### src/rtl/operand_fetch_stage_if.sv
// ID/EX pipeline register bundle between the operand stage and EX.
// The stage drives the captured instruction; EX answers with ready.
interface operand_fetch_stage_if #(
  parameter int DATA_W = 32,
  parameter int REG_AW = 5,
  parameter int CTRL_W = 16
);
  logic              ex_valid;
  logic [DATA_W-1:0] ex_a;
  logic [DATA_W-1:0] ex_b;
  logic [DATA_W-1:0] ex_d;
  logic [CTRL_W-1:0] ex_ctrl;
  logic [REG_AW-1:0] ex_rw;
  logic              ex_wen;
  logic              ex_ready;

  modport master (
    output ex_valid, ex_a, ex_b, ex_d,
    output ex_ctrl, ex_rw, ex_wen,
    input  ex_ready
  );

  modport slave (
    input  ex_valid, ex_a, ex_b, ex_d,
    input  ex_ctrl, ex_rw, ex_wen,
    output ex_ready
  );
endinterface

### src/rtl/operand_fetch_stage.sv
// Operand fetch: EX/MEM/WB forwarding, load-use detection and the
// ID/EX pipeline register with stall, bubble, flush and stall counter.
module operand_fetch_stage #(
  parameter int DATA_W = 32,
  parameter int REG_AW = 5,
  parameter int CTRL_W = 16,
  parameter int CNT_W  = 16
) (
  input  logic              clock,
  input  logic              reset_n,
  input  logic              id_valid,
  input  logic [REG_AW-1:0] id_ra,
  input  logic [REG_AW-1:0] id_rb,
  input  logic [REG_AW-1:0] id_rd,
  input  logic              id_use_a,
  input  logic              id_use_b,
  input  logic              id_use_d,
  input  logic [REG_AW-1:0] id_rw,
  input  logic              id_wr_en,
  input  logic [CTRL_W-1:0] id_ctrl,
  input  logic [DATA_W-1:0] pa,
  input  logic [DATA_W-1:0] pb,
  input  logic [DATA_W-1:0] pd,
  input  logic              ex_wr_en,
  input  logic              ex_is_load,
  input  logic [REG_AW-1:0] ex_rw,
  input  logic [DATA_W-1:0] ex_result,
  input  logic              mem_wr_en,
  input  logic [REG_AW-1:0] mem_rw,
  input  logic [DATA_W-1:0] mem_result,
  input  logic              wb_wr_en,
  input  logic [REG_AW-1:0] wb_rw,
  input  logic [DATA_W-1:0] wb_pw,
  input  logic              flush,
  output logic              stall,
  output logic [CNT_W-1:0]  stall_cnt,
  operand_fetch_stage_if.master ex
);

  logic [DATA_W-1:0] fwd_a;
  logic [DATA_W-1:0] fwd_b;
  logic [DATA_W-1:0] fwd_d;
  logic              hit_a;
  logic              hit_b;
  logic              hit_d;
  logic              load_use;

  // Youngest producer wins; a load in EX has no data yet.
  function automatic logic [DATA_W-1:0] pick(
    input logic [REG_AW-1:0] r,
    input logic [DATA_W-1:0] p
  );
    if (r == '0)
      return '0;
    else if (ex_wr_en && !ex_is_load && ex_rw == r)
      return ex_result;
    else if (mem_wr_en && mem_rw == r)
      return mem_result;
    else if (wb_wr_en && wb_rw == r)
      return wb_pw;
    else
      return p;
  endfunction

  always_comb begin
    fwd_a = pick(id_ra, pa);
    fwd_b = pick(id_rb, pb);
    fwd_d = pick(id_rd, pd);
  end

  assign hit_a = id_use_a && (id_ra == ex_rw);
  assign hit_b = id_use_b && (id_rb == ex_rw);
  assign hit_d = id_use_d && (id_rd == ex_rw);

  assign load_use = id_valid && !flush && ex.ex_valid
                 && ex_wr_en && ex_is_load
                 && (ex_rw != '0)
                 && (hit_a || hit_b || hit_d);

  assign stall = id_valid && (!ex.ex_ready || load_use);

  always_ff @(posedge clock or negedge reset_n) begin
    if (!reset_n) begin
      stall_cnt  <= '0;
      ex.ex_valid <= 1'b0;
      ex.ex_a     <= '0;
      ex.ex_b     <= '0;
      ex.ex_d     <= '0;
      ex.ex_ctrl  <= '0;
      ex.ex_rw    <= '0;
      ex.ex_wen   <= 1'b0;
    end else begin
      if (stall && stall_cnt != '1)
        stall_cnt <= stall_cnt + CNT_W'(1);
      if (ex.ex_ready) begin
        if (flush || load_use) begin
          ex.ex_valid <= 1'b0;
          ex.ex_wen   <= 1'b0;
        end else begin
          ex.ex_valid <= id_valid;
          ex.ex_wen   <= id_wr_en && id_valid;
          ex.ex_a     <= fwd_a;
          ex.ex_b     <= fwd_b;
          ex.ex_d     <= fwd_d;
          ex.ex_ctrl  <= id_ctrl;
          ex.ex_rw    <= id_rw;
        end
      end
    end
  end

endmodule

### src/flat_wrapper.sv
// flat-port wrapper written by rule: the top's interface ports become plain ports
module operand_fetch_stage_flat 
#(
  parameter int DATA_W = 32,
  parameter int REG_AW = 5,
  parameter int CTRL_W = 16,
  parameter int CNT_W  = 16
)
  (clock, reset_n, id_valid, id_ra, id_rb, id_rd, id_use_a, id_use_b, id_use_d, id_rw, id_wr_en, id_ctrl, pa, pb, pd, ex_wr_en, ex_is_load, ex_rw, ex_result, mem_wr_en, mem_rw, mem_result, wb_wr_en, wb_rw, wb_pw, flush, stall, stall_cnt, ex_ex_valid, ex_ex_a, ex_ex_b, ex_ex_d, ex_ex_ctrl, ex_ex_rw, ex_ex_wen, ex_ex_ready);
  operand_fetch_stage_if #(.DATA_W(DATA_W), .REG_AW(REG_AW), .CTRL_W(CTRL_W)) ex_i ();
  input  logic clock;
  input  logic reset_n;
  input  logic id_valid;
  input  logic [REG_AW-1:0] id_ra;
  input  logic [REG_AW-1:0] id_rb;
  input  logic [REG_AW-1:0] id_rd;
  input  logic id_use_a;
  input  logic id_use_b;
  input  logic id_use_d;
  input  logic [REG_AW-1:0] id_rw;
  input  logic id_wr_en;
  input  logic [CTRL_W-1:0] id_ctrl;
  input  logic [DATA_W-1:0] pa;
  input  logic [DATA_W-1:0] pb;
  input  logic [DATA_W-1:0] pd;
  input  logic ex_wr_en;
  input  logic ex_is_load;
  input  logic [REG_AW-1:0] ex_rw;
  input  logic [DATA_W-1:0] ex_result;
  input  logic mem_wr_en;
  input  logic [REG_AW-1:0] mem_rw;
  input  logic [DATA_W-1:0] mem_result;
  input  logic wb_wr_en;
  input  logic [REG_AW-1:0] wb_rw;
  input  logic [DATA_W-1:0] wb_pw;
  input  logic flush;
  output logic stall;
  output logic [CNT_W-1:0] stall_cnt;
  output wire logic [$bits(ex_i.ex_valid)-1:0] ex_ex_valid;
  output wire logic [$bits(ex_i.ex_a)-1:0] ex_ex_a;
  output wire logic [$bits(ex_i.ex_b)-1:0] ex_ex_b;
  output wire logic [$bits(ex_i.ex_d)-1:0] ex_ex_d;
  output wire logic [$bits(ex_i.ex_ctrl)-1:0] ex_ex_ctrl;
  output wire logic [$bits(ex_i.ex_rw)-1:0] ex_ex_rw;
  output wire logic [$bits(ex_i.ex_wen)-1:0] ex_ex_wen;
  input wire logic [$bits(ex_i.ex_ready)-1:0] ex_ex_ready;
  assign ex_ex_valid = ex_i.ex_valid;
  assign ex_ex_a = ex_i.ex_a;
  assign ex_ex_b = ex_i.ex_b;
  assign ex_ex_d = ex_i.ex_d;
  assign ex_ex_ctrl = ex_i.ex_ctrl;
  assign ex_ex_rw = ex_i.ex_rw;
  assign ex_ex_wen = ex_i.ex_wen;
  assign ex_i.ex_ready = ex_ex_ready;
  operand_fetch_stage #(.DATA_W(DATA_W), .REG_AW(REG_AW), .CTRL_W(CTRL_W), .CNT_W(CNT_W)) u_core (.clock(clock), .reset_n(reset_n), .id_valid(id_valid), .id_ra(id_ra), .id_rb(id_rb), .id_rd(id_rd), .id_use_a(id_use_a), .id_use_b(id_use_b), .id_use_d(id_use_d), .id_rw(id_rw), .id_wr_en(id_wr_en), .id_ctrl(id_ctrl), .pa(pa), .pb(pb), .pd(pd), .ex_wr_en(ex_wr_en), .ex_is_load(ex_is_load), .ex_rw(ex_rw), .ex_result(ex_result), .mem_wr_en(mem_wr_en), .mem_rw(mem_rw), .mem_result(mem_result), .wb_wr_en(wb_wr_en), .wb_rw(wb_rw), .wb_pw(wb_pw), .flush(flush), .stall(stall), .stall_cnt(stall_cnt), .ex(ex_i));
endmodule
### config.mk
export PLATFORM = ihp-sg13g2
export DESIGN_NAME = operand_fetch_stage_flat
export DESIGN_NICKNAME = d
export VERILOG_FILES = /design/src/rtl/operand_fetch_stage_if.sv /design/src/rtl/operand_fetch_stage.sv /design/src/flat_wrapper.sv
export SDC_FILE = /design/constraint.sdc
export NUM_CORES = 1
export LEC_CHECK = 0
export BUFFER_PORTS_ARGS = -buffer_cell sg13g2_buf_1
export CAP_MARGIN = 15
export CORE_UTILIZATION = 47
export CTS_CLUSTER_SIZE = 4
export DETAILED_ROUTE_END_ITERATION = 8
export PLACE_DENSITY = 0.83
export SLEW_MARGIN = 20
export SYNTH_ARGS = -nofsm -noshare
export SYNTH_HDL_FRONTEND = slang
export SYNTH_SLANG_ARGS = --single-unit
### constraint.sdc
create_clock -name clock -period 1.2 [get_ports clock]
set_clock_uncertainty 0.15 [all_clocks]
set_input_delay 0 -clock clock [delete_from_list [all_inputs] [get_ports clock]]
set_output_delay 0 -clock clock [all_outputs]
set_load 0.01 [all_outputs]
==> results of run 1 <==
-- routing by layer --
layer / global-route usage, % / vias up / routed length, um
Metal3: 27.31 / 2205 / 31300
Metal2: 51.91 / 7140 / 35910
Metal1: - / 6107 / -
Metal5: 0.1024 / - / 1502
Metal4: 10.86 / 265 / 20830
-- cell type report --
type	instances	area, sq um
timing repair buffer	948	12040
multi-input combinational	939	9549
sequential	135	6623
fill	1107	6125
clock buffer	49	1504
inverter	8	45.36
clock inverter	7	38.10
-- logic make-up (layout without fill, tap and decap cells) --
family / after synthesis / after routing / share of synthesized area (%)
multiplexers: 23 / 23 / 2.449
XOR/XNOR: 58 / 58 / 4.941
buffers and inverters: 128 / 1012 / 6.549
AND/OR/NAND/NOR: 654 / 654 / 36.23
flip-flops: 135 / 135 / 38.81
AO/OA/AOI/OAI: 204 / 204 / 11.02
-- where the power goes --
part / total, W / switching, W / internal (W)
registers: 0.00728 / 0.000353 / 0.00692
clock network: 0.00600 / 0.00202 / 0.00397
logic: 0.00407 / 0.00205 / 0.00202
-- cells in the final DEF (no fill, tap or decap), types with 4 or more instances in the layout --
| cell | n |
|---|---|
| a22oi_1 | 5 |
| and2_1 | 12 |
| and4_1 | 4 |
| buf_1 | 523 |
| buf_16 | 54 |
| buf_2 | 38 |
| buf_4 | 53 |
| buf_8 | 112 |
| dfrbpq_1 | 130 |
| dfrbpq_2 | 5 |
| dlygate4sd3_1 | 217 |
| inv_1 | 14 |
| mux2_1 | 23 |
| nand2_1 | 49 |
| nand2_2 | 59 |
| nand2b_1 | 6 |
| nand3_1 | 297 |
| nand3b_1 | 96 |
| nand4_1 | 9 |
| nor3_1 | 5 |
| nor3_2 | 4 |
| nor4_1 | 6 |
| o21ai_1 | 194 |
| or2_1 | 96 |
| xnor2_1 | 31 |
| xor2_1 | 27 |
-- worst max-delay path, delay by kind of cell, from the launching register on --
kind	cells	cell delay (ps)
AOI/OAI and AO/OA	3	290
buffers and inverters	7	590
DFF	1	190
and+or+nand+nor	2	170
-- sequential cells by signal, indices dropped and copies added, names as in the netlist --
register / flops
u_core.ex.ex_a: 32
u_core.ex.ex_b: 32
u_core.ex.ex_ctrl: 16
u_core.ex.ex_d: 32
u_core.ex.ex_rw: 5
u_core.ex.ex_valid: 1
u_core.ex.ex_wen: 1
u_core.stall_cnt: 16
-- through the flow --
step	setup slack (ps)	total power, W
3_3_place_gp	-237.9	0.009903
2_1_floorplan	-71.64	0.008346
5_1_grt	-444.6	0.01768
6_report	-328.9	0.01734
4_1_cts	-335.9	0.01653
3_5_place_dp	-460.8	0.01000
-- how the worst max path moves through the flow --
stage	start	endpoint	slack, ps
finish	u_core.ex.ex_valid	u_core.ex.ex_a[14]	-330
global route	u_core.ex.ex_valid	u_core.ex.ex_d[13]	-440
CTS	u_core.ex.ex_valid	stall	-340
detailed placement	mem_rw[2]	u_core.ex.ex_d[1]	-460
global placement	id_rd[2]	u_core.ex.ex_d[2]	-240
floorplan	u_core.stall_cnt[2]	u_core.stall_cnt[11]	-70
-- repair_timing --
action	CTS	global route
hold buffers	217	0
setup buffers	10	19
gates resized for setup	112	48
setup endpoints to repair	136	136
endpoints found under the hold margin	163	0
pin swaps	88	11
==> flow_metrics.env, run 1 <==
export IMPL_die_area_sq_um=50810
export IMPL_startpoint_type="flop"
export IMPL_core_sq_um=35930
export IMPL_cts_path_max_buffers=3
export IMPL_viasPerCell=7.535
export IMPL_violations="fanout limit, setup timing"
export IMPL_holdPathEnd="u_core.ex.ex_ctrl[6]"
export IMPL_whs_path_depth=3
export IMPL_p_per_area_nw_per_um2=581.9
export IMPL_crit_chain="inv_2 -> nor4_2 -> o21ai_1 -> buf_1 -> a22oi_1 -> buf_8 -> buf_16 -> buf_16 -> buf_16 -> buf_1 -> nand2_2 -> o21ai_1"
export IMPL_yosysTopAreaCellShare_pct=38.81
export IMPL_design_area_sq_um=29800
export IMPL_io_pins=392
export IMPL_dp_cells=1786
export IMPL_ff2ff_path_depth=12
export IMPL_avgSynthCellArea_sq_um=14.18
export IMPL_finish_utilization_pct=82.95
export IMPL_synth_top_cell_by_area="dfrbpq_1"
export IMPL_maxSlewViolCount=0
export IMPL_period_needed_ps=1529
export IMPL_r2r_end="u_core.ex.ex_a[14]"
export IMPL_final_instance_count_excl_fill=2086
export IMPL_num_vias=15717
export IMPL_synthesis_nets=1458
export IMPL_r2r_start="u_core.ex.ex_valid"
export IMPL_antenna_found_initial=0
export IMPL_initialDrtViolationCount=2503
export IMPL_crit_slowest_cell="dfrbpq_2"
export IMPL_yosysSeqAreaShare_pct=38.81
export IMPL_routed_wl_mm=89.54
export IMPL_track_usage_pct=21.55
export IMPL_yosysWarningCount=1
export IMPL_synthFlopType="dfrbpq_1"
export IMPL_ant_nets=0
export IMPL_grt_overflow=0
export IMPL_cts_sinks=135
export IMPL_path_class="reg2reg"
export IMPL_grt_pass1_wl_mm=120.7
export IMPL_dpl_instance_area_sq_um=22980
export IMPL_synthCells=1202
export IMPL_cp_common_cell="buf_16"
export IMPL_yosys_cell_types_count=31
export IMPL_numPortBuffers=391
export IMPL_antenna_cells=0
export IMPL_num_rows=50
export IMPL_synth_area_sq_um=17040
export IMPL_layout_drive_gt1_share_pct=15.87
export IMPL_arrival_ps=1620
export IMPL_fin_nets=2337
export IMPL_path_clk_slew_ps=30
export IMPL_tightest_slew_ps=288.8
export IMPL_htreeDepth=5
export IMPL_ys_ff_latch=135
export IMPL_cts_root_buf="buf_8"
export IMPL_die_width_um=225.4
export IMPL_min_from="id_ctrl[6]"
export IMPL_place_congestion=0.5953
export IMPL_hold_path_class="in2reg"
export IMPL_period_share_pct=127.4
export IMPL_grt_setup_unrepaired="yes"
export IMPL_hold_ws_ps=40.57
export IMPL_die_h_um=225.4
export IMPL_drc=0
export IMPL_reg2reg_slack_ps=-330
export IMPL_synth_most_common_cell="nand3_1"
export IMPL_grt_max_degree=17
export IMPL_first_global_vias=14295
export IMPL_status="complete, but fails checks"
export IMPL_ir_worst_vdd_mv=12.33
export IMPL_cp_max_fo=7
export IMPL_drv_fanout=1
export IMPL_slowest_delay_ps=190
export IMPL_hold_violations=0
export IMPL_setup_slack_ps=-328.9
export IMPL_worst_endpoint_required_ps=1290
export IMPL_yosys_top_cells_count="nand3_1 (297), o21ai_1 (194), dfrbpq_1 (135), nand2_1 (108)"
export IMPL_dp_hpwl_mm=51.18
export IMPL_slew_headroom_pct=88.48
export IMPL_taps=0
export IMPL_initial_core_util_pct=47.43
export IMPL_power_leakage_nw=767.0
export IMPL_tns_ps=-30870
export IMPL_yosys_top_cells_area="dfrbpq_1 (39%), nand3_1 (16%), o21ai_1 (10%)"
export IMPL_detail_route_first_pass_iterations=6
export IMPL_worstSetupEndpointType="flop"
export IMPL_wl_per_cell_um=42.92
export IMPL_finalSetupViolations=136
export IMPL_cts_buffers_inserted=49
export IMPL_cts_tree="built"
export IMPL_insertion_delay_ps=370
export IMPL_fmax_mhz=654.0
export IMPL_areaGrowthSynthToFinish_pct=74.89
export IMPL_drv_cap=0
(Power assumes the default switching activity.)
==> inputs of run 2 (changes only) <==
==> constraint.sdc (replaced) <==
create_clock -name clock -period 1.2 [get_ports clock]
set_clock_uncertainty 0.15 [all_clocks]
set_input_delay 0.12 -clock clock [delete_from_list [all_inputs] [get_ports clock]]
set_output_delay 0.12 -clock clock [all_outputs]
set_load 0.01 [all_outputs]
==> flow_metrics.env, run 2 (synthesized netlist as in run 1, its figures left out) <==
export IMPL_finalSetupViolations=136
export IMPL_drv_cap=0
export IMPL_layout_drive_gt1_share_pct=17.18
export IMPL_whs_path_depth=5
export IMPL_grt_setup_unrepaired="yes"
export IMPL_cts_buffers_inserted=49
export IMPL_initialDrtViolationCount=2423
export IMPL_tightest_slew_ps=410.3
export IMPL_slew_headroom_pct=83.64
export IMPL_grt_overflow=0
export IMPL_startpoint_type="flop"
export IMPL_num_rows=50
export IMPL_viasPerCell=7.489
export IMPL_ant_nets=0
export IMPL_routed_wl_mm=89.43
export IMPL_final_instance_count_excl_fill=2090
export IMPL_violations="fanout limit, setup timing"
export IMPL_worstSetupEndpointType="flop"
export IMPL_cts_tree="built"
export IMPL_cts_path_max_buffers=3
export IMPL_cts_root_buf="buf_8"
export IMPL_initial_core_util_pct=47.43
export IMPL_die_area_sq_um=50810
export IMPL_reg2reg_slack_ps=-400
export IMPL_fillers=1095
export IMPL_dp_hpwl_mm=49.82
export IMPL_track_usage_pct=20.83
export IMPL_tns_ps=-33370
export IMPL_maxSlewViolCount=0
export IMPL_fmax_mhz=624.6
export IMPL_cp_max_fo=8
export IMPL_holdPathEnd="u_core.ex.ex_a[21]"
export IMPL_arrival_ps=1640
export IMPL_path_class="reg2reg"
export IMPL_crit_start="u_core.ex.ex_valid"
export IMPL_crit_slowest_cell="o21ai_1"
export IMPL_taps=0
export IMPL_htreeDepth=5
export IMPL_io_pins=392
export IMPL_fin_nets=2340
export IMPL_wl_per_cell_um=42.79
export IMPL_min_from="pa[21]"
export IMPL_crit_chain="inv_2 -> nor4_2 -> o21ai_1 -> buf_1 -> a22oi_1 -> buf_8 -> buf_1 -> nand2b_2 -> buf_8 -> buf_16 -> o21ai_1"
export IMPL_dp_cells=1775
export IMPL_hold_ws_ps=21.58
export IMPL_p_total_w=0.01741
export IMPL_antenna_found_initial=0
export IMPL_hold_violations=0
export IMPL_r2r_end="u_core.ex.ex_d[2]"
export IMPL_cts_sinks=135
export IMPL_period_needed_ps=1601
export IMPL_core_sq_um=35930
export IMPL_num_vias=15652
export IMPL_status="complete, but fails checks"
export IMPL_drv_fanout=1
export IMPL_slowest_delay_ps=220
export IMPL_ir_worst_vdd_mv=17.48
export IMPL_reg_top3="u_core.ex.ex_a (32), u_core.ex.ex_b (32), u_core.ex.ex_d (32)"
export IMPL_worst_endpoint_required_ps=1240
export IMPL_grt_max_degree=17
export IMPL_die_width_um=225.4
export IMPL_ff2ff_path_depth=11
export IMPL_path_clk_slew_ps=30
export IMPL_layout_commonest_cell="buf_1"
export IMPL_die_h_um=225.4
export IMPL_p_per_area_nw_per_um2=580.7
export IMPL_insertion_delay_ps=370
export IMPL_grt_pass1_wl_mm=116.9
export IMPL_setup_slack_ps=-400.9
export IMPL_drc=0
export IMPL_r2r_start="u_core.ex.ex_valid"
export IMPL_first_global_vias=14180
export IMPL_areaGrowthSynthToFinish_pct=75.92
export IMPL_place_congestion=0.5988
export IMPL_layout_common_cells="buf_1 (508), nand3_1 (297), dlygate4sd3_1 (215)"
export IMPL_hold_path_class="in2reg"
export IMPL_detail_route_first_pass_iterations=5
export IMPL_numPortBuffers=391
export IMPL_antenna_cells=0
export IMPL_period_share_pct=133.4
export IMPL_power_leakage_nw=759.9
==> run 2: changes by cell type in the layout (fill, tap and decap cells not counted), sizes merged <==
cell         change
buf              +6
dlygate4sd3      -2
==> run 2: timing repair <==
| item | 4_1_cts | 5_1_grt |
|---|---|---|
| gates cloned | 0 | 0 |
| endpoints found under the setup margin | 136 | 136 |
| setup buffers | 14 | 42 |
| hold buffers | 215 | 0 |
| pin swaps | 27 | 16 |
| resized for setup | 70 | 114 |
| endpoints found under the hold margin | 119 | 0 |
==> run 2: critical path: cells and delay by family, from the launching register on <==
kind	cells	cell delay, ps
simple gates	2	160
flops	1	180
compound gates	3	370
buf+inv	6	560
==> run 2: cell type report <==
class                           count  area (sq um)  share of cell area [%]
Clock buffer                       50          1511                   5.042
Multi-Input combinational cell    939          9571                   31.93
Timing Repair Buffer              951         12190                   40.66
Inverter                            8         45.36                  0.1513
Clock inverter                      7         38.10                  0.1271
Sequential cell                   135          6623                   22.09
==> run 2: worst max path at each step <==
stage | end | slack (ps)
2_1_floorplan | u_core.stall_cnt[14] | -70
3_3_place_gp | u_core.ex.ex_d[4] | -360
3_5_place_dp | u_core.ex.ex_d[27] | -540
4_1_cts | stall | -350
5_1_grt | u_core.ex.ex_d[2] | -470
6_report | u_core.ex.ex_d[2] | -400
==> run 2: through the flow <==
stage | setup WS, ps | utilization [%] | cell area [sq um]
after CTS | -347.8 | 80.55 | 28940
after detailed placement | -544.8 | 64.18 | 23060
final | -400.9 | 83.44 | 29980
after global placement | -355.1 | 64.16 | 23050
after floorplan | -72.38 | - | 17520
after global routing | -466.9 | 83.44 | 29980
==> run 2: power breakdown <==
group / internal, W / switching, W
combinational: 0.00206 / 0.00205
clock: 0.00398 / 0.00201
sequential: 0.00692 / 0.000376
==> run 2: per-layer routing <==
layer	track usage [%]	routed length (um)	part of all wire, %
Metal2	48.86	35610	40
Metal5	0.2184	1439	1.6
Metal3	27.43	32220	36
Metal4	10.34	20160	23
==> inputs of run 3 (changes only) <==
Settings changed: SETUP_SLACK_MARGIN set to 0.5.
==> flow_metrics.env, run 3 (synthesized netlist as in run 1, its figures left out) <==
export IMPL_status="complete, but fails checks"
export IMPL_violations="hold timing, fanout limit, setup timing"
export IMPL_cts_tree="built"
export IMPL_cp_max_fo=8
export IMPL_routed_top_layer="Metal5"
export IMPL_switching_share_pct=25.73
export IMPL_antenna_found_initial=0
export IMPL_cts_path_max_buffers=3
export IMPL_period_needed_ps=1741
export IMPL_worstSetupEndpointType="flop"
export IMPL_slew_headroom_pct=88.70
export IMPL_die_h_um=225.4
export IMPL_tightest_slew_ps=283.4
export IMPL_insertion_delay_ps=380
export IMPL_grt_setup_unrepaired="yes"
export IMPL_multi_input_area_sq_um=9542
export IMPL_wl_metal2_mm=36.35
export IMPL_slowest_delay_ps=180
export IMPL_dr_wl_metal4_mm=19.93
export IMPL_die_width_um=225.4
export IMPL_p_int_w=0.01389
export IMPL_wl_per_cell_um=44.48
export IMPL_cts_hold_buffers=24
export IMPL_io_pins=392
export IMPL_ir_worst_vdd_mv=10.92
export IMPL_layout_commonest_cell="buf_1"
export IMPL_viasPerCell=7.522
export IMPL_seq_power_share_pct=40.1
export IMPL_maxSlewViolCount=0
export IMPL_dp_hpwl_mm=50.13
export IMPL_cp_top_family="buffers and inverters"
export IMPL_period_share_pct=145.1
export IMPL_initial_core_util_pct=47.43
export IMPL_antenna_cells=0
export IMPL_reg_top3="u_core.ex.ex_a (32), u_core.ex.ex_b (32), u_core.ex.ex_d (32)"
export IMPL_arrival_ps=1810
export IMPL_crit_chain="inv_2 -> nor4_2 -> o21ai_1 -> buf_1 -> buf_1 -> a22oi_1 -> buf_8 -> buf_16 -> nand2b_2 -> buf_8 -> buf_16 -> o21ai_1"
export IMPL_routed_wl_mm=90.61
export IMPL_dpl_instance_area_sq_um=22740
export IMPL_cts_sinks=135
export IMPL_cts_root_buf="buf_8"
export IMPL_hold_ws_ps=-72.09
export IMPL_detail_route_first_pass_iterations=5
export IMPL_ant_nets=0
export IMPL_p_per_area_nw_per_um2=635.4
export IMPL_fmax_mhz=574.2
export IMPL_layout_common_cells="buf_1 (527), nand3_1 (297), buf_8 (229)"
export IMPL_seqCellArea_sq_um=6817
export IMPL_hold_violations=70
export IMPL_finalSetupViolations=136
export IMPL_path_class="reg2reg"
export IMPL_drv_cap=0
export IMPL_track_usage_pct=19.54
export IMPL_cts_buffers_inserted=49
export IMPL_drc=0
export IMPL_taps=0
export IMPL_final_instance_count_excl_fill=2037
export IMPL_die_area_sq_um=50810
export IMPL_num_vias=15322
export IMPL_combPwrFrac_pct=27.4
export IMPL_layout_drive_gt1_share_pct=28.28
export IMPL_first_global_vias=13149
export IMPL_fillers=1128
export IMPL_crit_slowest_cell="dfrbpq_2"
export IMPL_hold_path_class="in2reg"
export IMPL_htreeDepth=5
export IMPL_dr_wl_metal3_mm=32.33
export IMPL_p_sw_w=0.004814
export IMPL_grt_overflow=0
export IMPL_setup_slack_ps=-541.5
export IMPL_areaGrowthSynthToFinish_pct=72.80
export IMPL_worst_endpoint_required_ps=1270
export IMPL_num_rows=50
export IMPL_numPortBuffers=391
export IMPL_clkPwrFrac_pct=32.5
export IMPL_startpoint_type="flop"
export IMPL_power_leakage_nw=796.2
export IMPL_dp_cells=1776
export IMPL_worst_path_buf_inv=7
export IMPL_path_clk_slew_ps=30
export IMPL_tns_ps=-57170
export IMPL_finish_utilization_pct=81.96
export IMPL_fin_nets=2288
export IMPL_core_sq_um=35930
export IMPL_drv_fanout=1
export IMPL_place_congestion=0.5793
export IMPL_grt_pass1_wl_mm=109.3
export IMPL_initialDrtViolationCount=2310
export IMPL_design_area_sq_um=29440
export IMPL_p_total_w=0.01871
export IMPL_grt_max_degree=17
## run 3: cell types whose count changed in the layout (fill, tap and decap cells not counted), moves of 8 or more
| cell | change |
|---|---|
| buf_1 | +19 |
| buf_16 | -8 |
| buf_2 | +27 |
| buf_8 | +105 |
| dfrbpq_1 | -107 |
| dfrbpq_2 | +107 |
| dlygate4sd3_1 | -192 |
## run 3: power by group through the flow
stage / combinational [W] / sequential [W] / clock [W]
floorplan: 0.00118 / 0.00733 / 0
global placement: 0.00268 / 0.00719 / 0
detailed placement: 0.00277 / 0.00721 / 0
CTS: 0.00403 / 0.00730 / 0.00571
global route: 0.00530 / 0.00752 / 0.00617
finish: 0.00512 / 0.00751 / 0.00608
## run 3: per-stage QoR
| step | hold slack, ps | setup WS (ps) |
|---|---|---|
| after floorplan | 67.01 | -72.14 |
| after global placement | 120.4 | -384.9 |
| after detailed placement | 122.1 | -764.5 |
| after CTS | -112.0 | -435.3 |
| after global routing | -85.14 | -590.6 |
| final | -72.09 | -541.5 |
## run 3: final timing paths
check,start,endpoint,slack (ps),cells past startpoint
max,u_core.ex.ex_valid,u_core.ex.ex_a[13],-540,12
min,mem_result[23],u_core.ex.ex_a[23],-70,4
max reg2reg,u_core.ex.ex_valid,u_core.ex.ex_a[13],-540,12
min reg2reg,u_core.ex.ex_d[23],u_core.ex.ex_d[23],150,2
max in group asynchronous,reset_n,u_core.ex.ex_rw[1],470,4
min in group asynchronous,reset_n,u_core.ex.ex_d[24],30,3
## run 3: routing by layer
metal / track usage [%] / up-vias
Metal1: - / 6006
Metal2: 48.02 / 6903
Metal3: 26.17 / 2127
Metal4: 6.944 / 286
Metal5: 0.2320 / -
## run 3: worst min-delay path, stage by stage
cell and delay [ps]:
buf_1 70, nand3b_1 100, nand3_1 50, o21ai_1 60
## run 3: repair_timing
action                                  CTS  global route
gates resized for setup                 354           145
endpoints found under the hold margin   127            95
endpoints found under the setup margin  271           273
setup buffers                           117            64
pin swaps                                30            30
## run 3: layout make-up
type | count | share of cell area, %
inverter | 8 | 0.1541
clock buffer | 49 | 5.108
multi-input combinational | 939 | 32.41
clock inverter | 7 | 0.1294
sequential | 135 | 23.15
timing repair buffer | 899 | 39.05
